<file path="src/rtl/jk_bank_ctrl.sv">
// Command sequencer that drives per-bit J/K into an external JK flip-flop bank.
// Optional JKC_WRAP_STOP_EN: UP/DOWN runs halt at terminal count and report sat.

module jk_lane (
  input  logic [2:0] op,
  input  logic       en,
  input  logic       d,
  input  logic       tu,
  input  logic       td,
  output logic       j,
  output logic       k
);
  always_comb begin
    j = 1'b0;
    k = 1'b0;
    if (en) begin
      case (op)
        3'd1: k = 1'b1;
        3'd2: begin j = d;  k = ~d; end
        3'd3: begin j = tu; k = tu; end
        3'd4: begin j = td; k = td; end
        3'd5: begin j = d;  k = d;  end
        default: ;
      endcase
    end
  end
endmodule

module jk_bank_ctrl #(
  parameter int W  = 4,
  parameter int LW = 8
) (
  input  logic          clk,
  input  logic          rst,
  input  logic          cmd_valid,
  output logic          cmd_ready,
  input  logic [2:0]    cmd_op,
  input  logic [W-1:0]  cmd_data,
  input  logic [LW-1:0] cmd_len,
  input  logic [W-1:0]  q_in,
  output logic [W-1:0]  j_out,
  output logic [W-1:0]  k_out,
  output logic          busy,
  output logic          done,
  output logic          tc
`ifdef JKC_WRAP_STOP_EN
  , output logic        sat
`endif
);
  localparam logic [LW-1:0] ONE = 1;

  typedef enum logic [1:0] {IDLE, RUN, DONE} state_t;
  typedef struct packed {
    logic [2:0]   op;
    logic [W-1:0] data;
  } cmd_t;

  state_t        st, st_nx;
  cmd_t          cmd_q;
  logic [LW-1:0] rem;
  logic [W-1:0]  up_c, dn_c;
  logic          run, en, stop;

  assign run = (st == RUN);

  // t[i] of the up/down counter: carry/borrow ripple over lower Q bits
  for (genvar i = 0; i < W; i++) begin : g_lane
    if (i == 0) begin : g_lsb
      assign up_c[i] = 1'b1;
      assign dn_c[i] = 1'b1;
    end else begin : g_msb
      assign up_c[i] = up_c[i-1] & q_in[i-1];
      assign dn_c[i] = dn_c[i-1] & ~q_in[i-1];
    end
    jk_lane u_lane (
      .op (cmd_q.op),
      .en (en),
      .d  (cmd_q.data[i]),
      .tu (up_c[i]),
      .td (dn_c[i]),
      .j  (j_out[i]),
      .k  (k_out[i])
    );
  end

  assign tc = run && (((cmd_q.op == 3'd3) && (&q_in)) ||
                      ((cmd_q.op == 3'd4) && !(|q_in)));

`ifdef JKC_WRAP_STOP_EN
  logic sat_q;
  assign stop = tc;
  assign sat  = sat_q;
`else
  assign stop = 1'b0;
`endif
  assign en = run && !stop;

  assign cmd_ready = (st == IDLE) && rst;
  assign busy      = (st != IDLE) && rst;
  assign done      = (st == DONE) && rst;

  always_comb begin
    st_nx = st;
    case (st)
      IDLE:    if (cmd_valid && cmd_ready) st_nx = RUN;
      RUN:     if (rem <= ONE || stop) st_nx = DONE;
      DONE:    st_nx = IDLE;
      default: st_nx = IDLE;
    endcase
  end

  always_ff @(posedge clk) begin
    if (!rst) begin
      st    <= IDLE;
      cmd_q <= '0;
      rem   <= '0;
`ifdef JKC_WRAP_STOP_EN
      sat_q <= 1'b0;
`endif
    end else begin
      st <= st_nx;
      if (st == IDLE && cmd_valid) begin
        cmd_q <= '{op: cmd_op, data: cmd_data};
        rem   <= (cmd_len == '0) ? ONE : cmd_len;
      end else if (run) begin
        rem <= rem - ONE;
      end
`ifdef JKC_WRAP_STOP_EN
      sat_q <= run && stop;
`endif
    end
  end
endmodule

</file>
<file path="config.mk">
export PLATFORM = asap7
export DESIGN_NAME = jk_bank_ctrl
export DESIGN_NICKNAME = d
export VERILOG_FILES = /design/src/rtl/jk_bank_ctrl.sv
export SDC_FILE = /design/constraint.sdc
export NUM_CORES = 1
export LEC_CHECK = 0
export BUFFER_PORTS_ARGS = -buffer_cell BUFx3_ASAP7_75t_R
export CORE_MARGIN = 1
export CORE_UTILIZATION = 54
export CORNER = BC
export CTS_CLUSTER_SIZE = 20
export DETAILED_ROUTE_END_ITERATION = 7
export PLACE_DENSITY_LB_ADDON = 0.1
export SETUP_SLACK_MARGIN = 5.0
export SLEW_MARGIN = 10
export SYNTH_ARGS = -nofsm -noshare
export SYNTH_HDL_FRONTEND = slang
export SYNTH_SLANG_ARGS = --single-unit
</file>
<file path="constraint.sdc">
# times in ps, capacitances in fF
create_clock -name clk -period 190 [get_ports clk]
set_input_delay 9.5 -clock clk [delete_from_list [all_inputs] [get_ports clk]]
set_output_delay 9.5 -clock clk [all_outputs]
set_load 10 [all_outputs]
</file>
==> results.json <==
{
  "status": "finished with violations",
  "violations": "negative setup slack",
  "place_area_um2": 21.1,
  "maxCapViolations": 0,
  "clock_sinks": 17,
  "drv_slew": 0,
  "setup_viol": 4,
  "p_total_uw": 498,
  "cts_tree": "built",
  "netlist_area_um2": 17.9,
  "fillCellCount": 168,
  "end_kind": "output pin",
  "initial_core_util": 0.551,
  "hold_viol": 0,
  "vias": 1532,
  "grt_pass1_wl_um": 585,
  "syn_inst": 153,
  "hpwl_um": 285,
  "ios": 34,
  "ys_types": 27,
  "insertion_delay_ps": 34,
  "layout.nets": 214,
  "syn_area_per_cell_um2": 0.117,
  "ant_nets": 0,
  "grt_start_max_net_pins": 18,
  "start_kind": "flop",
  "grt_pass1_vias": 1508,
  "viasPerCell": 6.58,
  "drc_errors": 0,
  "slew_headroom": 0.847,
  "crit_arrival_ps": 181,
  "pre_cts_slack_ps": 20.0,
  "cp_max_fo": 8,
  "wire_per_inst_um": 1.58,
  "gp_congestion": 0.493,
  "required_ps": 181,
  "syn-num-nets": 175,
  "gr-total-overflow": 0,
  "die_area_um2": 60.1,
  "hold_ws_ps": 0.301,
  "place_inst": 217,
  "drt_iter0_drc": 23,
  "yosysSeqAreaShare": 0.277,
  "rsz0062_at_grt": "true",
  "crit_type": "flop to output pin",
  "ys.warnings.count": 1,
  "drive_gt1_frac": 0.545,
  "portBuffers": 33,
  "regToRegSetupSlack_ps": 29,
  "cts_buffer_depth": 2,
  "cts_root_buffer": "BUFx2",
  "period_needed_ps": 191,
  "max_freq_mhz": 5240,
  "leakagePower_uw": 0.0158,
  "final_common_cell": "BUFx3",
  "tightest_slew_ps": 49.0,
  "final_cell_mix": "32 x BUFx3, 15 x OA21x2, 15 x DFFHQNx1",
  "drt_pass1_iterations": 3,
  "syn2layout_area_growth_pct": 29.0,
  "core_area_um2": 32.5,
  "finClkSkew_ps": 2.62,
  "cts_buffers": 3,
  "fin_ws_ps": -0.818,
  "grtUsageTotal": 0.0756,
  "diodes": 0,
  "hp-class": "input port to flop",
  "peakVddDrop_mv": 11.7,
  "finalCritPeriodShare": 1.00,
  "p_per_area_mw_per_mm2": 21600,
  "final_area_um2": 23.1,
  "clk_pin_slew_ps": 23,
  "fin_cells": 233,
  "die_x_um": 7.76,
  "ys_ff_latch": 17,
  "std_cell_rows": 21,
  "cts_max_level": 1,
  "die_y_um": 7.76,
  "wirelength_um": 367
}
cell usage after synthesis (all sizes together):
master | n | area share
OA211 | 12 | 0.078
AO221 | 4 | 0.033
OA21 | 15 | 0.086
AND4 | 4 | 0.023
NAND2 | 3 | 0.015
AND2 | 10 | 0.049
AO32 | 2 | 0.013
AOI211 | 3 | 0.029
AO21 | 10 | 0.049
AOI22 | 2 | 0.016
AO22 | 1 | 0.0073
DFFHQN | 17 | 0.28
INV | 15 | 0.042
OR2 | 7 | 0.034
BUF | 15 | 0.071
OR3 | 8 | 0.040
OR4 | 3 | 0.017
AND3 | 9 | 0.044
AOI21 | 5 | 0.033
NOR2 | 5 | 0.024
AND5 | 3 | 0.020
cells by family after synthesis:
family / Yosys count / synth area share
AO/OA/AOI/OAI: 54 / 0.344
flip-flops: 17 / 0.277
AND/OR/NAND/NOR: 52 / 0.266
buffers and inverters: 30 / 0.113
cell type report:
cell class,instances,area (um^2),area share
clock buffer,4,0.452,0.0196
sequential,17,4.99,0.216
timing repair buffer,49,4.62,0.200
inverter,15,0.773,0.0335
multi-input combinational,106,11.0,0.478
tap,42,1.22,0.0531
power by group:
group | total [uW] | leakage (uW) | internal (uW) | switching, uW
Combinational | 221 | 0.0126 | 108 | 113
Sequential | 175 | 0.00283 | 160 | 15.6
Clock | 102 | 0.000359 | 56.8 | 45.1
Total | 498 | 0.0158 | 325 | 173
worst max-delay path: stages, from the launching register on:
cell      delay (ps)
DFFHQNx1          43
BUFx3             21
AND2x4            19
AO221x1           20
OA211x2           26
BUFx6f            17
repair_timing:
item | in CTS | in global routing
hold endpoints to repair | 8 | 1
hold buffers | 8 | 1
pin swaps | 0 | 0
endpoints found under the setup margin | 9 | 8
setup buffers | 2 | 1
gates resized for setup | 19 | 2
registers in the layout, indices dropped and copies added, names as in the netlist:
name   flops
cmd_q      7
st         2
rem        8
metal layers:
metal / wire (um) / global-route usage
M4: 33 / 0.0259
M2: 116 / 0.121
M3: 202 / 0.188
M7: 0 / 0
M6: 0 / 0
M5: 14 / 0.0291
final timing paths:
check | start | end | cells after the start
worst max register to register | st[0] | rem[7] | 6
worst min-delay path | cmd_len[5] | rem[5] | 4
worst min register to register | rem[5] | rem[5] | 2
worst max-delay path | cmd_q[5] | j_out[1] | 5
metrics by stage:
step,utilization,TNS (ps)
after floorplan,-,0
after global placement,0.650,0
after detailed placement,0.650,0
after CTS,0.704,-3.53
after global routing,0.711,-29.7
final,0.711,-2.74
No activity file was read; power rests on OpenSTA's default activity.
